$ cat config.mk
export PLATFORM = ihp-sg13g2
export DESIGN_NAME = avalon_mem_access_flat
export DESIGN_NICKNAME = d
export VERILOG_FILES = /design/src/rtl/mem_access_pkg.sv /design/src/rtl/avalon_mem_access_if.sv /design/src/rtl/load_align.sv /design/src/rtl/avalon_mem_access.sv /design/src/flat_wrapper.sv
export SDC_FILE = /design/constraint.sdc
export NUM_CORES = 1
export LEC_CHECK = 0
export ABC_AREA = 1
export ABC_CLOCK_PERIOD_IN_PS = 1600
export BUFFER_PORTS_ARGS = -buffer_cell sg13g2_buf_2
export CAP_MARGIN = 20
export CORE_AREA = 20 20 163 271
export CTS_BUF_LIST = sg13g2_buf_16
export DETAILED_ROUTE_END_ITERATION = 10
export DIE_AREA = 0 0 183 291
export PLACE_DENSITY = 0.69
export SYNTH_ARGS = -nofsm -noshare
export SYNTH_HDL_FRONTEND = slang
export SYNTH_SLANG_ARGS = --single-unit
$ cat constraint.sdc
create_clock -name clk -period 1.6 [get_ports clk]
set_clock_uncertainty 0.2 [all_clocks]
set_input_delay 0.24 -clock clk [delete_from_list [all_inputs] [get_ports clk]]
set_output_delay 0.24 -clock clk [all_outputs]
set_load 0.1 [all_outputs]
$ cat src/rtl/mem_access_pkg.sv
// Shared operation/state types and decode helpers for the Avalon load/store unit.
package mem_access_pkg;

   typedef enum logic [3:0] {LB, LBU, LH, LHU, LW, LWL, LWR, SB, SH, SW} mem_op_t;
   typedef enum logic [1:0] {IDLE, ISSUE, DATA, FAULT} state_t;

   function automatic logic is_load(input mem_op_t op);
      case (op)
         LB, LBU, LH, LHU, LW, LWL, LWR: return 1'b1;
         default:                        return 1'b0;
      endcase
   endfunction

   // Unknown encodings report as misaligned so they take the fault path.
   function automatic logic is_misaligned(input mem_op_t op, input logic [1:0] lo);
      case (op)
         LH, LHU, SH:           return lo[0];
         LW, SW:                return lo != 2'b00;
         LB, LBU, LWL, LWR, SB: return 1'b0;
         default:               return 1'b1;
      endcase
   endfunction

endpackage

$ cat src/rtl/avalon_mem_access_if.sv
// Avalon-MM data-port signal bundle; master drives the request, slave answers.
interface avalon_mem_access_if #(
   parameter int ADDR_W = 32,
   parameter int DATA_W = 32
) ();
   logic [ADDR_W-1:0]   address;
   logic                read;
   logic                write;
   logic                waitrequest;
   logic [DATA_W-1:0]   writedata;
   logic [DATA_W-1:0]   readdata;
   logic [DATA_W/8-1:0] byteenable;

   modport master (
      output address, read, write, writedata, byteenable,
      input  waitrequest, readdata
   );

   modport slave (
      input  address, read, write, writedata, byteenable,
      output waitrequest, readdata
   );
endinterface

$ cat src/rtl/load_align.sv
// Formats a little-endian bus word into the register value for each load flavour.
module load_align
   import mem_access_pkg::*;
(
   input  mem_op_t     op,
   input  logic [1:0]  n,
   input  logic [31:0] w,
   input  logic [31:0] rt_old,
   output logic [31:0] y
);
   logic [4:0]         sh_l;
   logic [4:0]         sh_r;
   logic [7:0]         byte_u;
   logic [15:0]        half_u;
   logic signed [7:0]  byte_s;
   logic signed [15:0] half_s;

   always_comb begin
      sh_r   = {n, 3'b000};
      sh_l   = {2'd3 - n, 3'b000};
      byte_u = w[sh_r +: 8];
      half_u = n[1] ? w[31:16] : w[15:0];
      byte_s = byte_u;
      half_s = half_u;
      case (op)
         LB:      y = 32'(byte_s);
         LBU:     y = {24'h0, byte_u};
         LH:      y = 32'(half_s);
         LHU:     y = {16'h0, half_u};
         // Unaligned-word loads keep the register bytes the bus word does not reach.
         LWL:     y = (w << sh_l) | (rt_old & ((32'h1 << sh_l) - 32'h1));
         LWR:     y = (w >> sh_r) | (rt_old & ~(32'hFFFF_FFFF >> sh_r));
         default: y = w;
      endcase
   end
endmodule

$ cat src/rtl/avalon_mem_access.sv
// Load/store unit: one MIPS memory op becomes one word-aligned Avalon-MM access.
// Bus outputs come from registered state so they hold steady through waitrequest.
module avalon_mem_access
   import mem_access_pkg::*;
#(
   parameter int ADDR_W = 32,
   parameter int DATA_W = 32
) (
   input  logic              clk,
   input  logic              reset,
   input  logic              start,
   input  mem_op_t           op,
   input  logic [ADDR_W-1:0] cpu_addr,
   input  logic [DATA_W-1:0] cpu_wdata,
   input  logic [DATA_W-1:0] rt_old,
   output logic              busy,
   output logic              done,
   output logic              err,
   output logic [DATA_W-1:0] rdata,
   avalon_mem_access_if.master bus
);
   state_t            state_q;
   state_t            state_d;
   logic              done_d;
   logic              err_d;
   logic              accept_req;
   logic              load_rdata;
   mem_op_t           op_q;
   logic [ADDR_W-1:0] addr_q;
   logic [DATA_W-1:0] rt_q;
   logic [DATA_W-1:0] wdata_q;
   logic [DATA_W-1:0] rdata_q;
   logic [DATA_W-1:0] align_y;
   logic [3:0]        be_q;

   function automatic logic [3:0] store_be(input mem_op_t o, input logic [1:0] lo);
      case (o)
         SB:      return 4'b0001 << lo;
         SH:      return lo[1] ? 4'b1100 : 4'b0011;
         default: return 4'b1111;
      endcase
   endfunction

   // Narrow stores replicate across lanes; byteenable picks the live one.
   function automatic logic [DATA_W-1:0] store_data(input mem_op_t o,
                                                    input logic [DATA_W-1:0] wd);
      case (o)
         SB:      return {4{wd[7:0]}};
         SH:      return {2{wd[15:0]}};
         SW:      return wd;
         default: return '0;
      endcase
   endfunction

   always_ff @(posedge clk) begin
      if (reset) begin
         state_q <= IDLE;
         done    <= 1'b0;
         err     <= 1'b0;
      end else begin
         state_q <= state_d;
         done    <= done_d;
         err     <= err_d;
      end
   end

   always_comb begin
      state_d    = state_q;
      done_d     = 1'b0;
      err_d      = 1'b0;
      accept_req = 1'b0;
      load_rdata = 1'b0;
      case (state_q)
         IDLE: begin
            if (start) begin
               accept_req = 1'b1;
               state_d    = is_misaligned(op, cpu_addr[1:0]) ? FAULT : ISSUE;
            end
         end
         ISSUE: begin
            if (!bus.waitrequest) begin
               if (is_load(op_q)) begin
                  state_d = DATA;
               end else begin
                  state_d = IDLE;
                  done_d  = 1'b1;
               end
            end
         end
         DATA: begin
            load_rdata = 1'b1;
            done_d     = 1'b1;
            state_d    = IDLE;
         end
         FAULT: begin
            done_d  = 1'b1;
            err_d   = 1'b1;
            state_d = IDLE;
         end
         default: state_d = IDLE;
      endcase
   end

   always_ff @(posedge clk) begin
      if (reset) begin
         op_q    <= LB;
         addr_q  <= '0;
         rt_q    <= '0;
         wdata_q <= '0;
         be_q    <= '0;
         rdata_q <= '0;
      end else begin
         if (accept_req) begin
            op_q    <= op;
            addr_q  <= cpu_addr;
            rt_q    <= rt_old;
            wdata_q <= store_data(op, cpu_wdata);
            be_q    <= store_be(op, cpu_addr[1:0]);
         end
         if (load_rdata) begin
            rdata_q <= align_y;
         end
      end
   end

   load_align u_align (
      .op     (op_q),
      .n      (addr_q[1:0]),
      .w      (bus.readdata),
      .rt_old (rt_q),
      .y      (align_y)
   );

   assign busy           = (state_q != IDLE);
   assign rdata          = rdata_q;
   assign bus.address    = {addr_q[ADDR_W-1:2], 2'b00};
   assign bus.read       = (state_q == ISSUE) &&  is_load(op_q);
   assign bus.write      = (state_q == ISSUE) && !is_load(op_q);
   assign bus.writedata  = wdata_q;
   assign bus.byteenable = be_q;
endmodule

$ cat src/flat_wrapper.sv
// flat-port wrapper written by rule: the top's interface ports become plain ports
module avalon_mem_access_flat import mem_access_pkg::*;
#(
   parameter int ADDR_W = 32,
   parameter int DATA_W = 32
)
  (clk, reset, start, op, cpu_addr, cpu_wdata, rt_old, busy, done, err, rdata, bus_address, bus_read, bus_write, bus_writedata, bus_byteenable, bus_waitrequest, bus_readdata);
  avalon_mem_access_if #(.ADDR_W(ADDR_W), .DATA_W(DATA_W)) bus_i ();
  input  logic clk;
  input  logic reset;
  input  logic start;
  input  mem_op_t op;
  input  logic [ADDR_W-1:0] cpu_addr;
  input  logic [DATA_W-1:0] cpu_wdata;
  input  logic [DATA_W-1:0] rt_old;
  output logic busy;
  output logic done;
  output logic err;
  output logic [DATA_W-1:0] rdata;
  output wire logic [$bits(bus_i.address)-1:0] bus_address;
  output wire logic [$bits(bus_i.read)-1:0] bus_read;
  output wire logic [$bits(bus_i.write)-1:0] bus_write;
  output wire logic [$bits(bus_i.writedata)-1:0] bus_writedata;
  output wire logic [$bits(bus_i.byteenable)-1:0] bus_byteenable;
  input wire logic [$bits(bus_i.waitrequest)-1:0] bus_waitrequest;
  input wire logic [$bits(bus_i.readdata)-1:0] bus_readdata;
  assign bus_address = bus_i.address;
  assign bus_read = bus_i.read;
  assign bus_write = bus_i.write;
  assign bus_writedata = bus_i.writedata;
  assign bus_byteenable = bus_i.byteenable;
  assign bus_i.waitrequest = bus_waitrequest;
  assign bus_i.readdata = bus_readdata;
  avalon_mem_access #(.ADDR_W(ADDR_W), .DATA_W(DATA_W)) u_core (.clk(clk), .reset(reset), .start(start), .op(op), .cpu_addr(cpu_addr), .cpu_wdata(cpu_wdata), .rt_old(rt_old), .busy(busy), .done(done), .err(err), .rdata(rdata), .bus(bus_i));
endmodule
# [After elaboration in Yosys (flattened, before gate mapping)]
# Index checks and enable logic that the tools add are counted.
[totals] register_bits=140 in_bits=136 elab_cells=79
[op_classes] addsub=2 eq_ne=20 shift=6 mux=23 bitwise_logic=5 n_reduce_logical=14
[ops] cell="$pmux 32 s6" count=1
[ops] cell="$pmux 32 s3" count=1
[ops] cell="$and 32x32->32" count=2
[ops] cell="$or 32x32->32" count=2
[ops] cell="$not 32->32" count=1
[ops] cell="$shiftx 32x6->8" count=1
[ops] cell="$shl 1x5->32 const A" count=1
[ops] cell="$shl 32x5->32" count=1
[ops] cell="$shr 32x5->32" count=1
[ops] cell="$shr 32x5->32 const A" count=1
[ops] cell="$sub 32x1->32 const B" count=1
[ops] cell="$eq 4x3->1 const B" count=7
[ops] cell="$eq 4x2->1 const B" count=4
[ops] cell="$mux 16" count=1
[ops] cell="$mux 1" count=11
[ops] cell="$eq 4x1->1 const B" count=2
[ops] cell="$eq 4x4->1 const B" count=2
[ops] cell="$logic_not 4->1" count=2
[ops] cell="$mux 2" count=4
[ops] cell="$pmux 4 s2" count=1
[ops] cell="$reduce_or 7->1" count=1
[ops] cell="$pmux 2 s3" count=1
[ops] cell="$reduce_or 5->1" count=1
[ops] cell="$eq 2x2->1 const B" count=2
[ops] cell="14 further kinds" count=18

# [Depth between registers and ports, before layout]
# Gate-level depths: netlist (run 1).
[depth] word_depth=8 ltp_mapped=12

# [Cells and area by module]
# Synthesis (run 1) repeated with hierarchy kept, for this count alone.
[hier_totals] cells_unflattened=1226 hier_area_um2=15900.9
[by_module_without_submodules] module="avalon_mem_access" instances=1 cells_each=767 area_each_um2=12025.8 seq_area_each_um2=6858.4
[by_module_without_submodules] module="load_align" instances=1 cells_each=459 area_each_um2=3875.1 seq_area_each_um2=0.0

# [Least setup slack after synthesis (run 1)]
# OpenSTA, ideal clock, no wires.
[synth_path] path_type="flip-flop to flip-flop" startpoint="register u_core.op_q[1]" endpoint="register u_core.state_q[1]" setup_time_ps=129 arrival_time_ps=1504 setup_slack_ps=-234 path_stages_with_launch=7 path_cell_list="dfrbpq_1 buf_4 nand3_1 nand2_1 nor3_1 a21oi_1 nor2b_1"
[synth_via] elab_chain_cells=8 elab_cells_between_ends=14 classes_between="eq/ne: 6; mux: 6; reduce/logical: 2"
[synth_lines] element="from (decl)" line="avalon_mem_access.sv:28" rtl="mem_op_t op_q;"
[synth_lines] element="from (signal assigned)" line="avalon_mem_access.sv:114" rtl="op_q <= op;"
[synth_lines] element="$eq 4x1->1, or another cell as far along" line="mem_access_pkg.sv:8" rtl="case (op)"
[synth_lines] element="$reduce_or 7->1 (*)" line="mem_access_pkg.sv:8"
[synth_lines] element="$mux 1 (*)" line="mem_access_pkg.sv:8"
[synth_lines] element="$mux 1 (*)" line="avalon_mem_access.sv:81" rtl="if (!bus.waitrequest) begin"
[synth_lines] element="$mux 1 (*)" line="avalon_mem_access.sv:73" rtl="case (state_q)"
[synth_lines] element="$mux 2 (*)" line="avalon_mem_access.sv:82" rtl="if (is_load(op_q)) begin"
[synth_lines] element="$mux 2 (*)" line="avalon_mem_access.sv:81"
[synth_lines] element="$pmux 2 s3 (*)" line="avalon_mem_access.sv:73"
[synth_lines] element="to (signal assigned)" line="avalon_mem_access.sv:61" rtl="state_q <= state_d;"
[synth_lines] element="to (decl)" line="avalon_mem_access.sv:22" rtl="state_t state_q;"
# Mark *: on every way between the ends. The rest lies on a longest branch, timed or not. The select of a mux whose other input is x is not followed.
# A chain may end at the register's enable or synchronous reset.

# [Final worst setup path (run 1)]
[layout_path] startpoint="input port op[3]" endpoint="register u_core.wdata_q[21], in the netlist u_core.bus.writedata[21]"
[layout_via] elab_chain_cells=2 elab_cells_between_ends=4 classes_between="eq/ne: 3; mux: 1"
[layout_lines] element="from (decl)" line="flat_wrapper.sv:12" rtl="input mem_op_t op;"
[layout_lines] element="$eq 4x4->1 or $eq 4x3->1 (tied branches)" line="avalon_mem_access.sv:47" rtl="case (o)"
[layout_lines] element="$pmux 32 s3 (*)" line="avalon_mem_access.sv:47"
[layout_lines] element="to (signal assigned)" line="avalon_mem_access.sv:117" rtl="wdata_q <= store_data(op, cpu_wdata);"
[layout_lines] element="to (decl)" line="avalon_mem_access.sv:31" rtl="logic [DATA_W-1:0] wdata_q;"
# Mark *: on every way between the ends. The rest lies on a longest branch, timed or not.

==> results of run 1 <==
-- layout by cell type, fill, tap and decap left out, drive strengths merged --
master | Yosys | final
nand4 | 2 | 2
nor3 | 16 | 16
and3 | 1 | 1
and2 | 4 | 4
nor2 | 135 | 135
inv | 105 | 117
a221oi | 9 | 9
dlygate4sd3 | 0 | 99
buf | 111 | 425
nor2b | 41 | 41
dfrbpq | 140 | 140
a22oi | 2 | 2
tiehi | 1 | 140
nand2b | 2 | 2
o21ai | 127 | 127
a21oi | 138 | 138
nand3 | 79 | 79
tielo | 1 | 2
nand2 | 284 | 284
-- timing repair --
action / 4_1_cts / 5_1_grt
endpoints found under the hold margin: 100 / 0
pin swaps: 0 / 1
setup endpoints to repair: 1 / 18
resized for setup: 1 / 8
hold buffers: 99 / 0
setup buffers: 0 / 3
-- layout make-up --
type | instances | area [um2]
inverters | 105 | 595
fillers | 1846 | 12200
multi-input cells | 840 | 7090
clock buffers | 49 | 2220
repair buffers | 475 | 4930
clock inverters | 12 | 65.3
flip-flops and latches | 140 | 6860
tie cells | 142 | 1030
-- flip-flops by register name, indices dropped and copies added (netlist names) --
register / cells
u_core.addr_q: 32
u_core.bus.byteenable: 4
u_core.bus.writedata: 32
u_core.done: 1
u_core.err: 1
u_core.op_q: 4
u_core.rdata: 32
u_core.rt_q: 32
u_core.state_q: 2
-- tightest hold or removal path, cell delays in order --
cell	delay [ns]
sg13g2_buf_2	0.11
sg13g2_o21ai_1	0.11
sg13g2_a21oi_1	0.03
-- metal layers --
layer | vias up | wire length [um] | GRT usage [%]
Metal1 | 4922 | - | -
Metal2 | 4401 | 24000 | 30.9
Metal3 | 450 | 17900 | 15.2
Metal4 | 7 | 4730 | 2.47
Metal5 | - | 34 | 0
-- how the worst max path moves through the flow --
stage,from,endpoint,depth (start not counted)
floorplan,u_core.op_q[1]$_SDFFE_PP0P_,u_core.state_q[1]$_SDFFE_PP0P_,6
global placement,u_core.addr_q[0]$_SDFFE_PP0P_,u_core.rdata[24]$_SDFFE_PP0P_,10
detailed placement,u_core.addr_q[0]$_SDFFE_PP0P_,u_core.rdata[27]$_SDFFE_PP0P_,10
CTS,u_core.op_q[1]$_SDFFE_PP0P_,bus_write,4
global route,u_core.state_q[1]$_SDFFE_PP0P_,u_core.rdata[17]$_SDFFE_PP0P_,7
finish,op[3],u_core.bus.writedata[21]$_SDFFE_PP0P_,9
-- cells by family after synthesis --
family / Yosys count / share of synthesized area, %
AOI/OAI and AO/OA: 276 / 16.3
buffers and inverters: 216 / 11.0
DFF: 140 / 43.8
other: 2 / 0.0926
and+or+nand+nor: 564 / 28.8
-- power by group --
group          total, W  internal (W)  switching, W
Clock           0.00600       0.00445       0.00155
Combinational   0.00252      0.000735       0.00178
Sequential      0.00528       0.00516      0.000124
-- per-stage QoR --
stage / TNS (ns) / utilization (%) / hold slack (ns) / power (W)
after CTS: 0 / 64.9 / 0.00231 / 0.0138
final: 0 / 65.1 / 0.0462 / 0.0138
after detailed placement: 0 / 53.8 / 0.0771 / 0.00764
after global placement: 0 / 53.8 / 0.0734 / 0.00761
after global routing: -0.0210 / 65.1 / 0.0215 / 0.0142
after floorplan: 0 / - / 0.0633 / 0.00699
==> flow_summary.yaml, run 1 <==
status:
  outcome: "complete, but fails checks"
  violations: "max-fanout violations"
die:
  floorplan.initialDensity_pct: 44.8
  placement_rows: 65
  core-area_um2: 35000
  tapcell.inserted: 0
  top_level_ports: 241
  floorplan.die_area_um2: 53300
  floorplan.die.width_um: 183
  die_height_um: 291
setup_path:
  required_ns: 1.55
  crit_path_start_kind: "primary input"
  worst_path_max_delay_cell: "sg13g2_dlygate4sd3_1"
  critical_path.max_fanout: 8
  crit_chain: "dlygate4sd3_1 > buf_2 > inv_1 > nor3_2 > nand2_2 > inv_4 > buf_1 > a221oi_1 > nor2_1"
  cp.arrival_ns: 1.48
  critPathKind: "primary input to register"
  worstReg2RegStart: "u_core.state_q[1]$_SDFFE_PP0P_"
  number_of_buffer_and_inverter_instances_along_the_worst_setup_path: 5
  reg2reg_setup_slack_ns: 0.08
  worst_r2r_endpoint: "u_core.addr_q[28]$_SDFFE_PP0P_"
  worst_setup_path_end_kind: "register"
  timing.critical_path.max_delay_family: "buffers and inverters"
  r2r.worst_path.cells: 7
  critPathMaxStageDelay_ns: 0.35
sta:
  final_min_period_over_clock_period_pct: 95.5
  drv_fanout: 1
  unrepaired_setup_endpoints_after_global_routing: "yes"
  setup-violations-final: 0
  hold_viol_final: 0
  achievable-frequency_mhz: 655
  relSlewSlack_pct: 89.0
  tightest_slew_ns: 0.275
  final.min_clock_period_ns: 1.53
  number_of_slew_limit_violations_in_the_final_report: 0
  fin_ws_ns: 0.0726
placement:
  dp_worst_setup_slack_ns: 0.0700
  hpwl_um: 36500
  placement.cell_area_um2: 18800
  globalplace.congestion: 0.581
  dp.cells: 1600
  port_buffers: 238
logic_synthesis:
  post_synth_inst_count: 1198
  synth.distinct_cells: 29
  syn_area_um2: 15700
  yosys.area.top_type_share_pct: 43.8
  yosysMostFrequentCell: "sg13g2_nand2_1"
  synth-main-ff-cell: "sg13g2_dfrbpq_1"
  yosys_warns: 1
  ff_latch_count_synth: 140
  synth_top_cells_by_area: "sg13g2_dfrbpq_1 44%, sg13g2_nand2_1 13%, sg13g2_a21oi_1 7.9%"
  synth_top_cell_by_area: "sg13g2_dfrbpq_1"
  seq_area_frac_synth_pct: 43.8
  post_synth_most_frequent_cells: "272 x sg13g2_nand2_1, 140 x sg13g2_dfrbpq_1, 137 x sg13g2_a21oi_1"
  postSynthAreaPerCell_um2: 13.1
cts:
  cts_htree_levels: 5
  clock_path_buffers: 3
  tritoncts: "built"
  cts.clk_slew.worst_paths_ns: 0.02
  cts-root-buf: "sg13g2_buf_16"
  tritoncts.num_buffers: 49
  cts_sinks: 140
  worstSkewPairLatency_ns: 0.29
final_layout:
  n_antenna_cell: 0
  non_filler_instance_count_after_layout: 1763
  design.final.nets: 1889
  stdcell_area_um2: 22800
  areaGrowthSynthToFinish_pct: 45.4
  post_route_cells_drive_above_1_share_pct: 21.3
pwr:
  p_leak_nw: 930
  cellPowerDensity_nw_per_um2: 606
  worst_ir_drop_vdd_uv: 19900
route:
  number_of_nets_with_antenna_violations_after_routing: 0
  remaining_drc_errors: 0
  routed-via-count: 9780
  drt_iter0_markers: 700
  drt_pass1_iterations: 5
  wl_per_cell_um: 26.5
  via_per_instance_ratio: 5.55
  wirelength_um: 46700
min_path:
  hold_wc_startpoint: "op[0]"
  timing.hold.worst_endpoint: "u_core.op_q[0]$_SDFFE_PP0P_"
  min-delay-path-class: "primary input to register"
  worst_hold_path.num_cells: 3
global_routing:
  via_count_of_the_first_global_routing_pass: 9625
  antenna_violations_before_repair: 0
  gr-total-overflow: 0
  global_route_wire_length_before_repair_um: 68900
  pin_count_of_the_biggest_net_entering_global_routing: 17
  grt_use_total_pct: 11.6
job:
  timing.max_cap.violations: 0
(Power assumes the default switching activity.)
==> run 2, diff against run 1 <==
--- a/config.mk
+++ b/config.mk
@@ -9,10 +9,10 @@
 export ABC_CLOCK_PERIOD_IN_PS = 1600
 export BUFFER_PORTS_ARGS = -buffer_cell sg13g2_buf_2
 export CAP_MARGIN = 20
-export CORE_AREA = 20 20 163 271
+export CORE_AREA = 18 18 161 269
 export CTS_BUF_LIST = sg13g2_buf_16
 export DETAILED_ROUTE_END_ITERATION = 10
-export DIE_AREA = 0 0 183 291
+export DIE_AREA = 0 0 179 287
 export PLACE_DENSITY = 0.69
 export SYNTH_ARGS = -nofsm -noshare
 export SYNTH_HDL_FRONTEND = slang
==> constraint.sdc (replaced) <==
create_clock -name clk -period 1.6 [get_ports clk]
set_clock_uncertainty 0.2 [all_clocks]
set_input_delay 0.24 -clock clk [delete_from_list [all_inputs] [get_ports clk]]
set_output_delay 0.24 -clock clk [all_outputs]
set_load 0.05 [all_outputs]
==> flow_summary.yaml, run 2 (synthesis gave the netlist of run 1 again) <==
status:
  outcome: "complete, but fails checks"
  violations: "max-fanout violations"
setup_path:
  critical_path.max_fanout: 3
  crit_path_start_kind: "primary input"
  cp.arrival_ns: 1.48
  worst_setup_path_end_kind: "register"
  required_ns: 1.57
  critPathKind: "primary input to register"
sta:
  setup-violations-final: 0
  drv_fanout: 1
  final.setup.tns_ns: 0
  unrepaired_setup_endpoints_after_global_routing: "no"
  final.min_clock_period_ns: 1.51
  achievable-frequency_mhz: 661
  hold_viol_final: 0
  final_min_period_over_clock_period_pct: 94.6
  tightest_slew_ns: 0.353
  number_of_slew_limit_violations_in_the_final_report: 0
  relSlewSlack_pct: 85.9
global_routing:
  global_route_wire_length_before_repair_um: 66800
  gr-total-overflow: 0
  grt_use_total_pct: 11.7
  pin_count_of_the_biggest_net_entering_global_routing: 17
  via_count_of_the_first_global_routing_pass: 9534
  antenna_violations_before_repair: 0
route:
  routed-via-count: 9567
  wl_per_cell_um: 25.6
  wl_metal3_um: 17700
  drt_iter0_markers: 574
  remaining_drc_errors: 0
  drt_pass1_iterations: 4
  via_per_instance_ratio: 5.43
  detail_route.wirelength.metal2_um: 23000
  number_of_nets_with_antenna_violations_after_routing: 0
  dr_wl_metal4_um: 4290
  wirelength_um: 45000
die:
  floorplan.die.width_um: 179
  floorplan.die_area_um2: 51400
  floorplan.initialDensity_pct: 44.1
  core-area_um2: 35600
  tapcell.inserted: 0
  top_level_ports: 241
  die_height_um: 287
  placement_rows: 66
cts:
  cts.clk_slew.worst_paths_ns: 0.02
  cts-root-buf: "sg13g2_buf_16"
  cts_htree_levels: 5
  worstSkewPairLatency_ns: 0.29
  clock_path_buffers: 3
  tritoncts: "built"
  tritoncts.num_buffers: 49
  cts_sinks: 140
pwr:
  clock_power_share_pct: 44.8
  switching_share_pct: 22.7
  worst_ir_drop_vdd_uv: 25500
  switching_power_w: 0.00305
  seq_power_share_pct: 39.4
  combPwrFrac_pct: 15.8
  p_leak_nw: 971
  cellPowerDensity_nw_per_um2: 587
  power.internal_w: 0.0104
final_layout:
  filler_cell_count: 1856
  design.final.nets: 1887
  layout_commonest_cell: "sg13g2_nand2_1"
  areaGrowthSynthToFinish_pct: 45.7
  non_filler_instance_count_after_layout: 1761
  mostFrequentLayoutCells: "272 x sg13g2_nand2_1, 260 x sg13g2_buf_2, 140 x sg13g2_tiehi, 139 x sg13g2_dfrbpq_1, 137 x sg13g2_a21oi_1"
  post_route_cells_drive_above_1_share_pct: 21.4
  n_antenna_cell: 0
placement:
  port_buffers: 238
  globalplace.congestion: 0.573
  hpwl_um: 35800
  dp.cells: 1601
min_path:
  min-delay-path-class: "primary input to register"
job:
  timing.max_cap.violations: 0
## run 2: changes by cell type in the layout (fill, tap and decap cells not counted), sizes merged
cell  before  now
buf      425  423
## run 2: power by group through the flow
| stage | Sequential [W] | Clock (W) | Combinational, W |
|---|---|---|---|
| 2_1_floorplan | 0.00549 | 0 | 0.00110 |
| 3_3_place_gp | 0.00531 | 0 | 0.00192 |
| 3_5_place_dp | 0.00531 | 0 | 0.00194 |
| 4_1_cts | 0.00528 | 0.00606 | 0.00210 |
| 5_1_grt | 0.00531 | 0.00625 | 0.00231 |
| 6_report | 0.00528 | 0.00601 | 0.00212 |
## run 2: worst paths after layout
path | start | end | slack, ns | cells after the start
worst min-delay path | cpu_wdata[24] | u_core.bus.writedata[24]$_SDFFE_PP0P_ | 0.03 | 4
worst max-delay path | bus_readdata[7] | u_core.rdata[15]$_SDFFE_PP0P_ | 0.09 | 10
worst min register to register | u_core.addr_q[16]$_SDFFE_PP0P_ | u_core.addr_q[16]$_SDFFE_PP0P_ | 0.08 | 2
worst max register to register | u_core.addr_q[1]$_SDFFE_PP0P_ | u_core.rdata[3]$_SDFFE_PP0P_ | 0.13 | 6
## run 2: routing by layer
metal   share of wire (%)  vias up  global-route usage (%)
Metal3                 39      377                    16.1
Metal1                  -     4925                       -
Metal5              0.029        -                       0
Metal2                 51     4262                    30.7
Metal4                9.5        3                    1.78
## run 2: area by class of cell
cell class | count | area, um2 | share of cell area (%)
tie cells | 142 | 1030 | 4.51
multi-input cells | 840 | 7090 | 31.0
inverters | 105 | 595 | 2.61
clock buffers | 49 | 2220 | 9.73
flip-flops and latches | 140 | 6860 | 30.0
repair buffers | 473 | 4980 | 21.8
clock inverters | 12 | 65.3 | 0.286
## run 2: what timing repair did
action,CTS,global route
resized for setup,0,6
hold endpoints to repair,99,0
hold buffers,99,0
setup endpoints to repair,0,10
setup buffers,0,0
## run 2: worst max-delay path, cell delays in order
cell and delay (ns):
sg13g2_dlygate4sd3_1 0.37, sg13g2_buf_2 0.10, sg13g2_nand2_1 0.06, sg13g2_nand3_1 0.10
sg13g2_nand2_1 0.10, sg13g2_nor2b_1 0.06, sg13g2_nor2b_1 0.10, sg13g2_nand2_1 0.07
sg13g2_nor2_1 0.20, sg13g2_nor2b_1 0.07
## run 2: stage by stage
stage / total power [W] / cell area (um2) / util (%) / hold slack (ns) / worst slack [ns]
global placement: 0.00723 / 18900 / 53.2 / 0.0744 / 0.141
CTS: 0.0134 / 22800 / 64.1 / 0.00161 / 0.0535
detailed placement: 0.00725 / 18900 / 53.2 / 0.0784 / 0.130
finish: 0.0134 / 22800 / 64.2 / 0.0278 / 0.0864
global route: 0.0139 / 22800 / 64.2 / 0.00773 / 0.0102
floorplan: 0.00659 / 16700 / - / 0.0633 / 0.246
==> run 3, diff against run 2 <==
--- a/config.mk
+++ b/config.mk
@@ -6,14 +6,14 @@
 export NUM_CORES = 1
 export LEC_CHECK = 0
 export ABC_AREA = 1
-export ABC_CLOCK_PERIOD_IN_PS = 1600
-export BUFFER_PORTS_ARGS = -buffer_cell sg13g2_buf_2
+export ABC_CLOCK_PERIOD_IN_PS = 1300
+export BUFFER_PORTS_ARGS = -buffer_cell sg13g2_buf_4
 export CAP_MARGIN = 20
 export CORE_AREA = 18 18 161 269
 export CTS_BUF_LIST = sg13g2_buf_16
 export DETAILED_ROUTE_END_ITERATION = 10
 export DIE_AREA = 0 0 179 287
-export PLACE_DENSITY = 0.69
+export PLACE_DENSITY = 0.71
 export SYNTH_ARGS = -nofsm -noshare
 export SYNTH_HDL_FRONTEND = slang
 export SYNTH_SLANG_ARGS = --single-unit
==> constraint.sdc (replaced) <==
create_clock -name clk -period 1.3 [get_ports clk]
set_clock_uncertainty 0.2 [all_clocks]
set_input_delay 0.195 -clock clk [delete_from_list [all_inputs] [get_ports clk]]
set_output_delay 0.195 -clock clk [all_outputs]
set_load 0.05 [all_outputs]
==> flow_summary.yaml, run 3 (synthesis gave the netlist of run 1 again) <==
sta:
  final_min_period_over_clock_period_pct: 107
  achievable-frequency_mhz: 720
  number_of_slew_limit_violations_in_the_final_report: 0
  tightest_slew_ns: 0.204
  fin_ws_ns: -0.0891
  final.min_clock_period_ns: 1.39
  hold_viol_final: 0
  unrepaired_setup_endpoints_after_global_routing: "yes"
  setup-violations-final: 31
  holdWs_ns: 0.0233
  final.setup.tns_ns: -1.39
  drv_fanout: 1
  relSlewSlack_pct: 91.8
setup_path:
  timing.critical_path.max_delay_family: "simple AND/OR/NAND/NOR gates"
  worst_r2r_endpoint: "u_core.rdata[11]$_SDFFE_PP0P_"
  r2r.worst_path.cells: 13
  worstReg2RegStart: "u_core.op_q[3]$_SDFFE_PP0P_"
  worst_setup_path_end_kind: "register"
  cp.arrival_ns: 1.36
  required_ns: 1.27
  worst_path_max_delay_cell: "sg13g2_dfrbpq_2"
  critPathKind: "register to register"
  number_of_buffer_and_inverter_instances_along_the_worst_setup_path: 5
  crit_path_start_kind: "register"
  critical_path.max_fanout: 7
  crit_chain: "inv_4 > nand2_2 > buf_2 > nor2_2 > buf_8 > buf_16 > buf_8 > nand3_1 > nand2_1 > nor2_1 > nand2_1 > nor2b_1 > nor2_1"
  cp_num_cells: 13
  cp-endpoint: "u_core.rdata[11]$_SDFFE_PP0P_"
  worst_setup_path_startpoint: "u_core.op_q[3]$_SDFFE_PP0P_"
  critPathMaxStageDelay_ns: 0.20
  reg2reg_setup_slack_ns: -0.09
final_layout:
  post_route_cells_drive_above_1_share_pct: 29.1
  layout_commonest_cell: "sg13g2_buf_4"
  stdcell_area_um2: 26500
  n_antenna_cell: 0
  final_util_pct: 74.5
  areaGrowthSynthToFinish_pct: 69.1
  design.final.nets: 2008
  mostFrequentLayoutCells: "258 x sg13g2_buf_4, 214 x sg13g2_nand2_1, 140 x sg13g2_tiehi, 133 x sg13g2_dfrbpq_1, 131 x sg13g2_a21oi_1"
  non_filler_instance_count_after_layout: 1882
route:
  remaining_drc_errors: 0
  routed-via-count: 10400
  drt_iter0_markers: 899
  via_per_instance_ratio: 5.51
  wirelength_um: 50000
  drt_pass1_iterations: 5
  wl_per_cell_um: 26.6
  number_of_nets_with_antenna_violations_after_routing: 0
cts:
  tritoncts.num_buffers: 49
  cts.clk_slew.worst_paths_ns: 0.02
  worstSkewPairLatency_ns: 0.29
  clock_path_buffers: 3
  tritoncts: "built"
  cts_sinks: 140
  cts_htree_levels: 5
  cts-root-buf: "sg13g2_buf_16"
min_path:
  min-delay-path-class: "primary input to register"
die:
  tapcell.inserted: 0
  top_level_ports: 241
  core-area_um2: 35600
  placement_rows: 66
  die_height_um: 287
  floorplan.initialDensity_pct: 44.1
  floorplan.die_area_um2: 51400
  floorplan.die.width_um: 179
placement:
  placement.cell_area_um2: 21100
  hpwl_um: 37500
  port_buffers: 238
  dp.cells: 1673
  globalplace.congestion: 0.576
pwr:
  power.internal_w: 0.0134
  worst_ir_drop_vdd_uv: 15000
  seq_power_share_pct: 37.7
  cellPowerDensity_nw_per_um2: 653
  clock_power_share_pct: 42.6
  p_leak_nw: 842
  combPwrFrac_pct: 19.7
  switching_share_pct: 22.9
  switching_power_w: 0.00396
global_routing:
  antenna_violations_before_repair: 0
  global_route_wire_length_before_repair_um: 73100
  grt_use_total_pct: 12.8
  pin_count_of_the_biggest_net_entering_global_routing: 17
  via_count_of_the_first_global_routing_pass: 10200
  gr-total-overflow: 0
status:
  violations: "max-fanout violations, negative setup slack"
  outcome: "complete, but fails checks"
job:
  timing.max_cap.violations: 0
==> run 3: cell types whose count changed in the layout (fill, tap and decap cells not counted), moves of 20 or more <==
cell	delta
sg13g2_nand2_2	+58
sg13g2_buf_2	-220
sg13g2_nand2_1	-58
sg13g2_buf_1	+25
sg13g2_buf_4	+250
sg13g2_buf_8	+42
sg13g2_dlygate4sd3_1	+20
==> run 3: power by group through the flow <==
stage	combinational (W)	clock (W)	sequential [W]
6_report	0.00341	0.00737	0.00653
5_1_grt	0.00364	0.00765	0.00656
4_1_cts	0.00313	0.00742	0.00651
3_5_place_dp	0.00282	0	0.00655
3_3_place_gp	0.00280	0	0.00654
2_1_floorplan	0.00135	0	0.00676
==> run 3: final cells by class <==
type / instances / area (um2)
Clock buffer: 49 / 2220
Sequential cell: 140 / 6870
Timing Repair Buffer: 594 / 8290
Clock inverter: 12 / 65.3
Multi-Input combinational cell: 840 / 7420
Tie cell: 142 / 1030
Inverter: 105 / 615
Fill cell: 1546 / 9060
==> run 3: timing repair <==
item / 4_1_cts / 5_1_grt
gates cloned: 0 / 0
gates resized for setup: 30 / 145
pin swaps: 6 / 50
endpoints found under the setup margin: 38 / 125
hold buffers: 120 / 0
setup buffers: 17 / 18
endpoints found under the hold margin: 121 / 0
==> run 3: how the worst min path moves through the flow <==
stage	start	endpoint	slack [ns]	cells after the start
5_1_grt	cpu_wdata[19]	u_core.bus.writedata[19]$_SDFFE_PP0P_	0.008	4
3_5_place_dp	u_core.addr_q[13]$_SDFFE_PP0P_	u_core.addr_q[13]$_SDFFE_PP0P_	0.08	2
2_1_floorplan	u_core.addr_q[2]$_SDFFE_PP0P_	u_core.addr_q[2]$_SDFFE_PP0P_	0.06	2
6_report	cpu_wdata[0]	u_core.bus.writedata[0]$_SDFFE_PP0P_	0.02	4
3_3_place_gp	u_core.addr_q[24]$_SDFFE_PP0P_	u_core.addr_q[24]$_SDFFE_PP0P_	0.08	2
4_1_cts	cpu_wdata[0]	u_core.bus.writedata[0]$_SDFFE_PP0P_	0.003	4
==> run 3: tightest hold or removal path, cell delays in order <==
cell            delay [ns]
sg13g2_buf_4          0.06
sg13g2_nor2b_1        0.10
sg13g2_nand2_1        0.05
sg13g2_a21oi_1        0.06
==> run 3: per-layer routing <==
metal / vias up / wire length, um / global-route usage, %
Metal5: - / 88 / 0
Metal2: 4564 / 25300 / 33.4
Metal4: 13 / 6080 / 3.06
Metal3: 602 / 18600 / 16.9
Metal1: 5189 / - / -
==> run 3: per-stage QoR <==
stage	worst slack, ns	power (W)
after CTS	-0.116	0.0171
after floorplan	0.0787	0.00811
after global routing	-0.168	0.0178
final	-0.0891	0.0173
after global placement	-0.0806	0.00933
after detailed placement	-0.0911	0.00937
